**src/rtl/pe_rcf_pkg.sv**
```systemverilog
// pe_rcf_pkg: shared mode encodings, FSM states and default widths for the PE job sequencer
package pe_rcf_pkg;
   localparam int PE_LAT_DEF = 1;
   localparam int LEN_W_DEF  = 8;
   localparam int ACC_W_DEF  = 40;
   localparam logic [1:0] MODE_M0   = 2'b00;
   localparam logic [1:0] MODE_M1   = 2'b01;
   localparam logic [1:0] MODE_M2   = 2'b10;
   localparam logic [1:0] MODE_IDLE = 2'b11;
   typedef enum logic [1:0] {IDLE, RUN, DRAIN, DONE} state_e;
endpackage

```
**src/rtl/pe_inflight_sr.sv**
```systemverilog
// pe_inflight_sr: valid-bit delay line tracking operand pairs still inside the PE pipeline
module pe_inflight_sr #(
   parameter int DEPTH = 1
) (
   input  logic clk,
   input  logic rst_n,
   input  logic vld_i,
   output logic vld_o,
   output logic empty_o
);
   logic [DEPTH-1:0] sr_q, sr_d;
   // shift the new valid bit in at position 0
   always_comb begin
      sr_d    = sr_q << 1;
      sr_d[0] = vld_i;
   end
   // delay-line register, cleared on reset so an abandoned job leaves nothing in flight
   always_ff @(posedge clk or negedge rst_n) begin
      if (!rst_n) sr_q <= '0;
      else        sr_q <= sr_d;
   end
   assign vld_o   = sr_q[DEPTH-1];
   assign empty_o = ~|sr_q;
endmodule

```
**src/rtl/pe_rcf_sched.sv**
```systemverilog
// pe_rcf_sched: streams a job's operand pairs into the PE, accumulates its results and returns the sum
module pe_rcf_sched
   import pe_rcf_pkg::*;
#(
   parameter int PE_LAT = PE_LAT_DEF,
   parameter int LEN_W  = LEN_W_DEF,
   parameter int ACC_W  = ACC_W_DEF
) (
   input  logic             clk,
   input  logic             rst_n,
   input  logic             cmd_valid,
   output logic             cmd_ready,
   input  logic [1:0]       cmd_mode,
   input  logic [LEN_W-1:0] cmd_len,
   input  logic             op_valid,
   output logic             op_ready,
   input  logic [15:0]      op_a,
   input  logic [15:0]      op_b,
   output logic [1:0]       pe_mode,
   output logic [15:0]      pe_mult0,
   output logic [15:0]      pe_mult1,
   input  logic [31:0]      pe_result,
   output logic             res_valid,
   input  logic             res_ready,
   output logic [ACC_W-1:0] res_acc,
   output logic [LEN_W-1:0] res_count,
   output logic             busy
);
   state_e           state_q;
   logic [LEN_W-1:0] len_q, iss_q, cnt_q;
   logic [ACC_W-1:0] acc_q;
   logic [1:0]       mode_q;
   logic [15:0]      mult0_q, mult1_q;
   logic             res_valid_q, ret_q, sr_out, sr_empty, op_fire;
   assign cmd_ready = state_q == IDLE;
   assign op_ready  = state_q == RUN && iss_q < len_q;
   assign op_fire   = op_ready && op_valid;
   assign busy      = state_q != IDLE;
   assign pe_mode   = mode_q;
   assign pe_mult0  = mult0_q;
   assign pe_mult1  = mult1_q;
   assign res_valid = res_valid_q;
   assign res_acc   = acc_q;
   assign res_count = cnt_q;
   pe_inflight_sr #(.DEPTH(PE_LAT)) u_sr (
      .clk     (clk),
      .rst_n   (rst_n),
      .vld_i   (op_fire),
      .vld_o   (sr_out),
      .empty_o (sr_empty)
   );
   // job FSM; ret_q delays the in-flight output by one cycle so the add samples pe_result once it is valid
   always_ff @(posedge clk or negedge rst_n) begin
      if (!rst_n) begin
         state_q     <= IDLE;
         len_q       <= '0;
         iss_q       <= '0;
         cnt_q       <= '0;
         acc_q       <= '0;
         mode_q      <= MODE_IDLE;
         mult0_q     <= '0;
         mult1_q     <= '0;
         res_valid_q <= 1'b0;
         ret_q       <= 1'b0;
      end else begin
         ret_q <= sr_out;
         if (ret_q) begin
            acc_q <= acc_q + ACC_W'(pe_result);
            cnt_q <= cnt_q + LEN_W'(1);
         end
         case (state_q)
            IDLE: if (cmd_valid) begin
               mode_q      <= cmd_mode;
               len_q       <= cmd_len;
               iss_q       <= '0;
               acc_q       <= '0;
               cnt_q       <= '0;
               state_q     <= cmd_len == '0 ? DONE : RUN;
               res_valid_q <= cmd_len == '0;
            end
            RUN: if (op_fire) begin
               mult0_q <= op_a;
               mult1_q <= op_b;
               iss_q   <= iss_q + LEN_W'(1);
               if (iss_q + LEN_W'(1) == len_q) state_q <= DRAIN;
            end
            DRAIN: if (sr_empty) begin
               state_q     <= DONE;
               res_valid_q <= 1'b1;
            end
            DONE: if (res_ready) begin
               state_q     <= IDLE;
               res_valid_q <= 1'b0;
               mode_q      <= MODE_IDLE;
               mult0_q     <= '0;
               mult1_q     <= '0;
            end
            default: state_q <= IDLE;
         endcase
      end
   end
endmodule

```
**config.mk**
```make
export PLATFORM = ihp-sg13g2
export DESIGN_NAME = pe_rcf_sched
export DESIGN_NICKNAME = d
export VERILOG_FILES = /design/src/rtl/pe_rcf_pkg.sv /design/src/rtl/pe_inflight_sr.sv /design/src/rtl/pe_rcf_sched.sv
export SDC_FILE = /design/constraint.sdc
export NUM_CORES = 1
export LEC_CHECK = 0
export ABC_AREA = 1
export BUFFER_PORTS_ARGS = -buffer_cell sg13g2_buf_2
export CORE_ASPECT_RATIO = 1.1
export CORE_MARGIN = 20
export CORE_UTILIZATION = 50
export CTS_CLUSTER_DIAMETER = 40
export DETAILED_ROUTE_END_ITERATION = 7
export GPL_TIMING_DRIVEN = 0
export PLACE_DENSITY = 0.73
export SYNTH_ARGS = -nofsm -noshare
export SYNTH_HDL_FRONTEND = slang
export SYNTH_HIERARCHICAL = 1
export SYNTH_SLANG_ARGS = --single-unit
```
**constraint.sdc**
```tcl
create_clock -name clk -period 2.4 [get_ports clk]
set_input_delay 0.12 -clock clk [delete_from_list [all_inputs] [get_ports clk]]
set_output_delay 0.12 -clock clk [all_outputs]
set_load 0.005 [all_outputs]
```
# Yosys cells after proc, flatten, opt, wreduce, memory -nomap -nowiden
# Index checks and enable logic that the tools add are counted.
# W data, S select, Z words.
word_totals:
  ff_bits: 103
  in_bits: 79
  word_cells: 67
op_classes:
  add_sub_neg: 3
  n_lt_le_gt_ge: 1
  n_eq_ne: 9
  mux: 28
  reduce_logical: 15
ops:
  columns: ["op", "count"]
  rows:
  - ["$mux W40", 3]
  - ["$pmux W16 S2", 2]
  - ["$mux W16", 3]
  - ["$add A40 B32 Y40", 1]
  - ["$mux W8", 5]
  - ["$add A8 B1 Y8 const B", 2]
  - ["$mux W2", 8]
  - ["$pmux W8 S2", 1]
  - ["$reduce_and A3 Y1", 3]
  - ["$eq A8 B8 Y1", 1]
  - ["$logic_not A8 Y1", 1]
  - ["$lt A8 B8 Y1", 1]
  - ["$pmux W2 S4", 1]
  - ["$reduce_bool A2 Y1", 4]
  - ["$ne A2 B2 Y1 const B", 3]
  - ["$reduce_and A5 Y1", 1]
  - ["$eq A2 B2 Y1 const B", 2]
  - ["$ne A2 B1 Y1 const B", 2]
  - ["$pmux W2 S2", 1]
  - ["$reduce_and A4 Y1", 1]
  - ["$mux W1", 3]
  - ["$pmux W1 S3", 1]
  - ["$reduce_bool A3 Y1", 1]
  - ["$eq A2 B1 Y1 const B", 1]
  - ["3 further kinds", 4]

# Longest topological paths before layout
# Gate-level depths: netlist (run 1).
depth:
  depth_word: 5
  depth_mapped: 29
  mapped_depth_nobuf: 29

# By module
# The synthesis (run 1) kept the hierarchy.
modules_own_cells:
  columns: ["mod", "n_inst", "cells_per_inst", "area_per_inst_um2", "seq_area_each_um2"]
  rows:
  - ["pe_rcf_sched", 1, 790, 10826.3, 4996.9]
  - ["pe_inflight_sr", 1, 2, 56.2, 49.0]

# Worst setup path before layout (run 1)
# OpenSTA, ideal clock, no wires.
synth_path:
  kind: "register to register"
  from: "register acc_q[0] (netlist: res_acc[0])"
  to: "register acc_q[39] (netlist: res_acc[39])"
  arrival_time_ns: 1.794
  setup_slack_ns: 0.487
  stages_incl_launch_ff: 28
  path_buffers: 0
  cell_sequence: "dfrbpq_1 -> nand2_2 -> o21ai_1 -> nand2b_2 -> nand2_2 -> nand2_2 -> nand2b_2 -> nand2_2 -> nand2b_2 -> nand2_2 -> nand2_2 -> nand3_1 -> nand2_2 -> nand3_1 -> nand2_2 -> nand2_2 -> nand2_2 -> nand2_2 -> nand2_2 -> nand2_2 -> nand2_2 -> nand2_2 -> nand2_2 -> nand2_2 -> nand2_2 -> nand3b_1 -> nor2b_1 -> nor2_2"
synth_via:
  elab_chain_cells: 4
synth_rtl:
  columns: ["element", "line", "rtl"]
  rows:
  - ["start, declared", "pe_rcf_sched.sv:31", "logic [ACC_W-1:0] acc_q;"]
  - ["start signal, assigned", "pe_rcf_sched.sv:68", "acc_q <= acc_q + ACC_W'(pe_result);"]
  - ["$add A40 B32 Y40 *", "pe_rcf_sched.sv:68", null]
  - ["$mux W40 *", "pe_rcf_sched.sv:67", "if (ret_q) begin"]
  - ["$mux W40", "pe_rcf_sched.sv:72", "IDLE: if (cmd_valid) begin"]
  - ["$mux W40 *", "pe_rcf_sched.sv:71", "case (state_q)"]
# Mark *: on every way between the ends. The rest lies on a longest branch, timed or not.
# A chain may end at the register's enable or synchronous reset.

# Worst setup path in the final report (run 1)
layout_path:
  from: "register acc_q[1] (netlist: res_acc[1])"
  to: "register acc_q[39] (netlist: res_acc[39])"
# Same word-level chain as after synthesis.

==> key figures, run 1 <==
Status
  – Outcome: finished, violations left
  – Violations in the final reports: max-fanout violations

Worst setup path
  – Largest stage delay on the critical path: 0.22 ns
  – Slowest stage cell on the critical path: dfrbpq_1
  – Type of the worst setup path: flip-flop to flip-flop
  – Worst Path Arrival: about 2.3 ns
  – FF-to-FF path depth: 27
  – Type of element capturing the critical path: flip-flop
  – Crit-path most repeated cell: nand2_2
  – Cell family with the largest share of critical-path delay: simple AND/OR/NAND/NOR gates
  – RR Endpoint: res_acc[39]
  – Setup slack, reg-to-reg: approximately 0.25 ns
  – Required @ worst endpoint: roughly 2.6 ns
  – Crit path buffers/inverters: 0
  – Kind of launch point of the worst setup path: flip-flop
  – Critical-path maximum fanout: 6
  – Worst R2R Start: res_acc[1]

Placement
  – Number of I/O port buffers: approximately 160
  – Weighted congestion at the end of routability-driven global placement: between 0.5 and 0.6
  – Final HPWL from detailed placement: around 19000 um

Timing
  – Count of final setup violators: 0
  – Final hold violations: 0
  – Number of max-slew violations in the final report: 0
  – Pins over their fanout limit: 1
  – Slew Limit Headroom: about nine tenths
  – Final worst path period need: approximately 2.2 ns
  – Maximum frequency from static timing analysis: about 460 MHz
  – Slew at the pin with the worst max-slew slack: between 0.2 and 0.3 ns
  – RSZ-0062 raised after global routing: no
  – Final period util: approximately nine tenths
  – Largest clock skew in the final design: approximately 0.0048 ns
  – Setup TNS: 0 ns

Logic synthesis
  – Number of distinct library cell variants in the gate-level netlist after synthesis: 30
  – Warnings, synthesis: 4
  – Top cell type's share of synthesized area: between 40% and 50%
  – Most instantiated cells after synthesis: nand2_1 (122), inv_1 (116), dfrbpq_1 (103)
  – Sequential fraction of the synthesis area: between 40% and 50%
  – Dominant cell type by area after synthesis: dfrbpq_1
  – Total standard cell area after synthesis: between 10000 and 15000 um2
  – FF+latch count, synth: roughly 100
  – Net count after synthesis: 871
  – Most instantiated flip-flop cell in the synthesis netlist: dfrbpq_1
  – Syn Inst Count: approximately 790
  – Cell types with the largest area share after synthesis: dfrbpq_1 (46%), nand2_1 (8.1%), o21ai_1 (7.2%)
  – Most frequent cell after synthesis: nand2_1
  – Avg Synthesized Cell Area: approximately 14 um2

Global route
  – Aggregate global-route resource usage: 9.42%
  – Via count of the first global-routing pass: ~6000
  – Grt total ovfl: 0
  – Initial antenna violation count: 0
  – Global-route wire length before repair: roughly 39000 um
  – Largest net degree at the start of global routing: 17

Power and ir drop
  – Net switching power: around 2300 uW
  – Static power due to leakage: roughly 0.54 uW
  – Power density over the cells: 543 nW/um2
  – Part of the power in registers: approximately 46%
  – Highest ir drop seen on vdd: around 15 mV
  – Internal Power: about 5400 uW
  – Net switching fraction of the power: between 20 and 30%
  – Share of power burned in combinational logic: roughly 34%
  – Clock power frac: between 10% and 20%

Clock network
  – CTS Root Buffer Type: buf_8
  – H-Tree Depth: 4
  – Bufs on Longest Clock Path: 2
  – Clk pin slew, worst setup/hold paths: about 0.030 ns
  – CTS sink count: just over 100
  – CTS buffer count: 17
  – Insertion delay to the later sink of the worst-skew pair: roughly 0.30 ns
  – TritonCTS clock tree: built

Floorplan
  – Total number of placement rows: 40
  – Total die area: 35200 um2
  – Area inside the core boundary: 21200 um2
  – Floorplan die width: 181 um
  – Number of placed I/O pins: between 150 and 200
  – Tap Count: 0
  – Die Y-Extent: just under 200 um
  – Initial core utilization: roughly half

Route
  – Via density: 5.55
  – DR DRC count: 0
  – First-pass detailed-route iteration total: 5
  – Final routed wirelength across all metal layers: roughly 25000 um
  – Detailed-routed wire length on Metal3: approximately 11000 um
  – Residual antenna-violating net count after detailed routing: 0
  – Iteration-0 DRC count of the detailed router: between 200 and 300
  – Top layer in use: Metal5
  – Via count: between 5000 and 6000
  – Detailed-routed wire length on Metal4: roughly 720 um
  – Detailed-route wire length per cell: 23.4 um
  – Metal2 Wirelength: ~13000 um

Hold path
  – Min-Delay Path Class: primary input to flip-flop
  – Worst hold path endpoint: res_acc[4]
  – Beginning of the worst hold path: cmd_valid
  – Hold depth: 2

Cells and area
  – Synthesis-to-finish area growth: 29.4%
  – N_diodes: 0
  – Net total in the final layout: 1132
  – Fraction of final layout cells sized beyond drive strength 1: 22.4%
  – Final core utilization: 66.5%

Run
  – Max_cap viols: 0
[worst reg2reg max path, stage delays in order, from the launching register on]
cell and delay [ns]:
dfrbpq_1 0.22, nor2_2 0.05, o21ai_1 0.17, nand2b_2 0.08, nand2_2 0.05, nand2_2 0.05
nand2b_2 0.04, nand2_2 0.05, nand2b_2 0.04, nand2_2 0.05, nand2_2 0.04, nand3_1 0.11
nand2_2 0.06, nand3_1 0.09, nand2_2 0.06, nand2_2 0.05, nand2_2 0.05, nand2_2 0.05
nand2_2 0.05, nand2_2 0.05, nand2_2 0.05, nand2_2 0.05, nand2_2 0.05, nand2_2 0.05
nand2_2 0.07, nand3b_1 0.17, nor2b_1 0.11, nor2_2 0.05
[timing repair]
action | in CTS | in global routing
resized for setup | 0 | 1
endpoints found under the setup margin | 0 | 1
setup buffers | 0 | 1
hold buffers | 38 | 0
endpoints found under the hold margin | 38 | 0
[routing by layer]
metal | track usage (%) | vias to the layer above
Metal5 | 0 | -
Metal4 | 0.177 | 2
Metal3 | 15.1 | 136
Metal2 | 23.3 | 2605
Metal1 | - | 3136
[sequential cells by signal (all words and copies together) (netlist names), 2 cells and up]
register   flops
res_acc       40
pe_mult0      16
pe_mult1      16
iss_q          8
len_q          8
res_count      8
pe_mode        2
state_q        2
[metrics by stage]
| step | power [uW] | area [um2] | std cells | setup WS, ns | hold WS (ns) |
|---|---|---|---|---|---|
| finish | 7650 | 14100 | 1060 | 0.249 | 0.0165 |
| global route | 8110 | 14100 | 1060 | 0.0104 | 0.0185 |
| CTS | 7670 | 14100 | 1059 | 0.206 | 0.000475 |
| detailed placement | 6090 | 12700 | 995 | 0.225 | 0.211 |
| global placement | 5980 | 12400 | 956 | 0.251 | 0.212 |
| floorplan | 5120 | 10900 | 792 | 0.487 | 0.202 |
[cell families (layout without fill, tap and decap cells)]
logic type | after synthesis | after routing | synth area share (%)
and+or+nand+nor | 339 | 339 | 25.8
buffers and inverters | 141 | 409 | 7.84
AOI/OAI and AO/OA | 169 | 169 | 14.6
DFF | 103 | 103 | 46.4
muxes | 3 | 3 | 0.500
xor gates and xnor gates | 37 | 37 | 4.94
[power groups by stage]
| stage | sequential [uW] | clock, uW | combinational, uW |
|---|---|---|---|
| floorplan | 3500 | 0 | 1620 |
| global placement | 3550 | 0 | 2430 |
| detailed placement | 3540 | 0 | 2550 |
| CTS | 3530 | 1550 | 2590 |
| global route | 3590 | 1610 | 2910 |
| finish | 3530 | 1530 | 2590 |
[placed cells by master, fill, tap and decap left out, types with 5 or more instances in the layout]
cell type      instances
buf_2                164
inv_1                125
nand2_1              122
dfrbpq_1             103
nor2_1                94
o21ai_1               86
a21oi_1               67
buf_1                 60
dlygate4sd3_1         38
nand2_2               35
xnor2_1               29
nor3_1                20
nor2b_1               20
buf_16                16
nand3_1               15
and2_1                 8
xor2_1                 8
or2_2                  6
a22oi_1                6
a21o_1                 5
[how the worst max path moves through the flow]
| stage | from | endpoint | cells after the start |
|---|---|---|---|
| 4_1_cts | res_acc[0] | res_acc[26] | 27 |
| 5_1_grt | res_acc[3] | res_acc[39] | 27 |
| 3_3_place_gp | res_acc[0] | res_acc[39] | 27 |
| 6_report | res_acc[1] | res_acc[39] | 27 |
| 3_5_place_dp | res_acc[0] | res_acc[39] | 27 |
| 2_1_floorplan | res_acc[0] | res_acc[39] | 27 |
[layout make-up]
type                       instances  area, um2
inverter                         118        646
clock inverter                     9       49.0
buffer                            23        207
clock buffer                      17        749
multi-input combinational        548       4990
sequential                       103       5050
timing repair buffer             242       2400
fill                            1052       7110
Note: power is estimated with default switching activity, not from simulation.
==> run 2: changes to the inputs <==
CELL_PAD_IN_SITES_DETAIL_PLACEMENT = 1   (was not set)
CELL_PAD_IN_SITES_GLOBAL_PLACEMENT = 2   (was not set)
CORE_UTILIZATION = 33   (was 50)
PLACE_DENSITY = 0.78   (was 0.73)
==> run 2 against run 1 <==
  * The run still ends with max-fanout violations unresolved
  * Global-route usage decreased by 1.8 points
  * Sequential power about the same
  * First-iteration DRC count decreased by 26%
  * Flip-flop and latch count unchanged
  * Cell count increased by 0.85%
  * Setup slack got worse by 0.023 ns
  * Critical path depth unchanged
  * Wire length increased by 13%
  * Total power increased by 1.2%
  * Largest power group unchanged
==> key figures, run 2 (same netlist as run 1, synthesis figures left out) <==
Timing
  – Slew at the pin with the worst max-slew slack: 0.263 ns
  – Count of final setup violators: 0
  – Slew Limit Headroom: about nine tenths
  – Largest clock skew in the final design: 0.00328 ns
  – Final period util: about nine tenths
  – Pins over their fanout limit: 1
  – Final hold violations: 0
  – Number of max-slew violations in the final report: 0
  – Final worst hold slack: around 0.023 ns
  – Final worst path period need: roughly 2.2 ns
  – Maximum frequency from static timing analysis: around 460 MHz

Cells and area
  – Final core utilization: 44.3%
  – Net total in the final layout: between 1000 and 1500
  – Flip-flop count of the largest register, all copies and words added: 40
  – Fraction of final layout cells sized beyond drive strength 1: a little under a quarter
  – Commonest non-fill, non-tap cells in the layout: buf_2 (164), inv_1 (125), nand2_1 (120)
  – Post-Layout Cell Count: ~1100
  – Final design instance area without fill: between 10000 and 15000 um2
  – Most common library cell in the layout ignoring fill and taps: buf_2
  – Synthesis-to-finish area growth: 30.2%
  – N_diodes: 0

Clock network
  – CTS buffer count: 17
  – CTS sink count: a little over 100
  – TritonCTS clock tree: built
  – Clk pin slew, worst setup/hold paths: 0.03 ns
  – Insertion delay to the later sink of the worst-skew pair: approximately 0.30 ns
  – Bufs on Longest Clock Path: 2
  – CTS Root Buffer Type: buf_8
  – H-Tree Depth: 4

Global route
  – Largest net degree at the start of global routing: 17
  – Grt total ovfl: 0
  – Via count of the first global-routing pass: between 6000 and 7000
  – Initial antenna violation count: 0
  – Global-route wire length before repair: around 43000 um
  – Aggregate global-route resource usage: between 7 and 8%

Placement
  – Dpl cells: 994
  – Dpl cell area: between 10000 and 15000 um2
  – Number of I/O port buffers: 164
  – Weighted congestion at the end of routability-driven global placement: about 0.56
  – Final HPWL from detailed placement: about 23000 um

Floorplan
  – Number of placed I/O pins: about 170
  – Initial core utilization: between 30% and 40%
  – Total number of placement rows: slightly below 50
  – Tap Count: 0
  – Floorplan die width: approximately 210 um
  – Area inside the core boundary: roughly 32000 um2
  – Die Y-Extent: ~230 um
  – Total die area: 49100 um2

Worst setup path
  – Kind of launch point of the worst setup path: flip-flop
  – Required @ worst endpoint: 2.59 ns
  – Type of element capturing the critical path: flip-flop
  – Setup slack, reg-to-reg: roughly 0.23 ns
  – Critical-path maximum fanout: 6
  – Worst Path Arrival: approximately 2.4 ns
  – CP Launch Point: res_acc[4]
  – Type of the worst setup path: flip-flop to flip-flop
  – Worst R2R Start: res_acc[4]

Route
  – Via density: between 5 and 6
  – Detailed-route wire length per cell: 26.2 um
  – Residual antenna-violating net count after detailed routing: 0
  – Iteration-0 DRC count of the detailed router: 193
  – First-pass detailed-route iteration total: 4
  – DR DRC count: 0
  – Via count: 5751
  – Final routed wirelength across all metal layers: approximately 28000 um

Power and ir drop
  – Static power due to leakage: approximately 1.1 uW
  – Power density over the cells: ~550 nW/um2
  – Highest ir drop seen on vdd: about 16 mV

Status
  – Violations in the final reports: max-fanout violations
  – Outcome: finished, violations left

Hold path
  – Beginning of the worst hold path: cmd_len[4]
  – Min-Delay Path Class: primary input to flip-flop

Run
  – Max_cap viols: 0
run 2: changes by cell type in the layout (fill, tap and decap cells not counted), sizes merged:
cell	change
buf	+8
dlygate4sd3	+1
run 2: power breakdown:
| group | switching [uW] | internal, uW |
|---|---|---|
| sequential | 302 | 3230 |
| combinational | 1500 | 1170 |
| clock | 530 | 1010 |
run 2: what timing repair did:
action,4_1_cts,5_1_grt
hold endpoints to repair,40,0
setup buffers,0,10
hold buffers,39,0
resized for setup,0,5
endpoints found under the setup margin,0,10
run 2: critical path, stage by stage (launching register included):
cell and delay [ns]:
dfrbpq_1 0.21, nand2_2 0.06, nor2b_1 0.16, and2_1 0.13, nand2_2 0.05, nand2b_2 0.04, nand2_2 0.05, nand2b_2 0.04
nand2_2 0.05, nand2_2 0.04, nand3_1 0.11, nand2_2 0.06, nand3_1 0.09, nand2_2 0.06, nand2_2 0.05, nand2_2 0.05
nand2_2 0.05, nand2_2 0.06, nand2_2 0.06, nand2_2 0.06, nand2_2 0.05, nand2_2 0.06, nand2_2 0.05, nand2_2 0.07
nand3b_1 0.16, buf_1 0.11, nand2_1 0.03, nor2_1 0.04
run 2: final timing paths:
check | endpoint | cells after the start
max | res_acc[38] | 27
min in group asynchronous | pe_mult1[6] | 2
min reg2reg | ret_q | 0
max reg2reg | res_acc[38] | 27
max in group asynchronous | res_acc[15] | 5
min | len_q[4] | 3
run 2: final cells by class:
| cell class | count | area, um2 |
|---|---|---|
| flip-flops and latches | 103 | 5050 |
| plain buffers | 23 | 207 |
| fillers | 2314 | 17800 |
| inverters | 118 | 646 |
| multi-input cells | 548 | 5000 |
| clock buffers | 17 | 749 |
| repair buffers | 251 | 2470 |
| clock inverters | 9 | 49.0 |
run 2: routing by layer:
metal / vias to the layer above / track usage, % / wire length, um
Metal1: 3142 / - / -
Metal5: - / 0 / 0
Metal3: 16 / 12.6 / 12700
Metal2: 2593 / 18.6 / 15100
Metal4: 0 / 0 / 184
run 2: through the flow:
stage | TNS (ns) | total power [uW] | setup slack, ns
2_1_floorplan | 0 | 5120 | 0.487
3_3_place_gp | 0 | 6080 | 0.166
3_5_place_dp | 0 | 6200 | 0.147
4_1_cts | 0 | 7810 | 0.128
5_1_grt | -0.0137 | 8290 | -0.00811
6_report | 0 | 7740 | 0.226
==> run 3: changes to the inputs <==
CORE_UTILIZATION = 30   (was 33)
PLACE_DENSITY = 0.72   (was 0.78)
==> run 3 against run 2 <==
  * The run still ends with max-fanout violations unresolved
  * Combinational power barely moved
  * Design area about the same
  * Total power increased by 0.29%
  * Via count increased by 0.82%
  * First-iteration DRC count down 23%
  * Clock skew grew 0.0011 ns
  * Fmax grew 0.41%
  * Critical path depth up 2
  * Wire length grew 3.3%
  * Cell count unchanged
  * Sequential share of layout area about the same
  * Largest cell class unchanged
==> key figures, run 3 (same netlist as run 1, synthesis figures left out) <==
Status
  – Outcome: finished, violations left
  – Violations in the final reports: max-fanout violations

Worst setup path
  – Critical-path maximum fanout: 6
  – Worst Path Arrival: 2.35 ns
  – Type of the worst setup path: flip-flop to flip-flop
  – Crit-path most repeated cell: nand2_2
  – Kind of launch point of the worst setup path: flip-flop
  – Largest stage delay on the critical path: between 0.2 and 0.25 ns
  – Slowest stage cell on the critical path: dfrbpq_2
  – Required @ worst endpoint: ~2.6 ns
  – Type of element capturing the critical path: flip-flop

Power and ir drop
  – Overall Power: between 7000 and 8000 uW
  – Highest ir drop seen on vdd: approximately 8.3 mV
  – Power density over the cells: 548 nW/um2
  – Static power due to leakage: 1.33 uW

Timing
  – Number of max-slew violations in the final report: 0
  – Final hold violations: 0
  – Final period util: between 90% and 100%
  – Final worst path period need: 2.16 ns
  – Maximum frequency from static timing analysis: approximately 460 MHz
  – Pins over their fanout limit: 1
  – Slew Limit Headroom: 89.2%
  – Count of final setup violators: 0
  – Slew at the pin with the worst max-slew slack: 0.270 ns
  – Largest clock skew in the final design: around 0.0044 ns

Cells and area
  – Commonest non-fill, non-tap cells in the layout: buf_2 (164), inv_1 (125), nand2_1 (121)
  – Net total in the final layout: between 1000 and 1500
  – Most common library cell in the layout ignoring fill and taps: buf_2
  – Synthesis-to-finish area growth: 30.2%
  – N_diodes: 0
  – Fraction of final layout cells sized beyond drive strength 1: a little under a quarter
  – Flip-flop count of the largest register, all copies and words added: 40
  – Post-Layout Cell Count: 1069

Global route
  – Largest net degree at the start of global routing: 17
  – Aggregate global-route resource usage: under 10%
  – Via count of the first global-routing pass: between 6000 and 7000
  – Initial antenna violation count: 0
  – Grt total ovfl: 0
  – Global-route wire length before repair: roughly 44000 um

Clock network
  – H-Tree Depth: 4
  – Bufs on Longest Clock Path: 2
  – Insertion delay to the later sink of the worst-skew pair: 0.30 ns
  – CTS Root Buffer Type: buf_8
  – TritonCTS clock tree: built
  – CTS buffer count: 17
  – Clk pin slew, worst setup/hold paths: 0.03 ns
  – CTS sink count: roughly 100

Floorplan
  – Tap Count: 0
  – Total die area: approximately 53000 um2
  – Area inside the core boundary: about 36000 um2
  – Total number of placement rows: 52
  – Die Y-Extent: 240 um
  – Floorplan die width: ~220 um
  – Number of placed I/O pins: between 150 and 200
  – Initial core utilization: just over 30%

Run
  – Max_cap viols: 0

Route
  – Final routed wirelength across all metal layers: about 29000 um
  – First-pass detailed-route iteration total: 4
  – Via density: 5.42
  – DR DRC count: 0
  – Iteration-0 DRC count of the detailed router: between 100 and 150
  – Detailed-route wire length per cell: 27.0 um
  – Residual antenna-violating net count after detailed routing: 0
  – Via count: ~5800

Placement
  – Weighted congestion at the end of routability-driven global placement: 0.562
  – Final HPWL from detailed placement: approximately 23000 um
  – Dpl cells: slightly below 1000
  – Number of I/O port buffers: ~160

Hold path
  – Min-Delay Path Class: primary input to flip-flop
==> run 3: changes by cell type in the layout (fill, tap and decap cells not counted) <==
| cell | delta |
|---|---|
| nor2b_2 | +2 |
| nand2_1 | +1 |
| nand2_2 | -1 |
| nor2b_1 | -2 |
==> run 3: metal layers <==
layer / track usage [%] / vias up / wire, um / share of wire [%]
Metal1: - / 3147 / - / -
Metal2: 17.8 / 2622 / 15500 / 54
Metal4: 0.00819 / 0 / 207 / 0.72
Metal3: 11.9 / 29 / 13100 / 46
Metal5: 0 / - / 0 / 0
==> run 3: power breakdown <==
group	internal (uW)	switching [uW]	total, uW
registers	3230	309	3540
clock network	1010	545	1560
logic	1170	1490	2660
total	5410	2350	7760
==> run 3: stage by stage <==
step                      TNS [ns]  setup WS [ns]  hold slack [ns]  cell area [um2]  utilization (%)
after floorplan                  0          0.487            0.202            10900                -
after global placement           0          0.162            0.205            12400             34.7
after detailed placement         0          0.123            0.217            12700             35.5
after CTS                        0          0.101          0.00649            14100             39.5
after global routing       -0.0293        -0.0164          0.00877            14200             39.7
final                            0          0.235           0.0241            14200             39.7
==> run 3: layout make-up <==
cell class,instances,area (um2)
inverter,118,646
sequential,103,5050
timing repair buffer,251,2470
clock buffer,17,749
buffer,23,207
fill,2613,21500
multi-input combinational,548,5000
clock inverter,9,49.0
==> run 3: path summary, 6_finish.rpt <==
path	startpoint	to	slack [ns]	cells past startpoint
worst max-delay path	res_acc[1]	res_acc[35]	0.24	29
worst min-delay path	cmd_valid	res_acc[4]	0.02	2
worst max register to register	res_acc[1]	res_acc[35]	0.24	29
worst min register to register	u_sr/vld_o	ret_q	0.22	0
max in group asynchronous	rst_n	len_q[2]	1.51	5
min in group asynchronous	rst_n	u_sr/vld_o	0.34	3
==> run 3: timing repair <==
| action | in CTS | in global routing |
|---|---|---|
| endpoints found under the hold margin | 39 | 0 |
| setup buffers | 0 | 9 |
| gates resized for setup | 0 | 6 |
| endpoints found under the setup margin | 0 | 10 |
| hold buffers | 39 | 0 |
==> run 3: worst max-delay path: cells and delay by family (launching register included) <==
family | cells | cell delay (ns)
AND/OR/NAND/NOR | 28 | 1.68
flip-flops | 1 | 0.21
AO/OA/AOI/OAI | 1 | 0.16
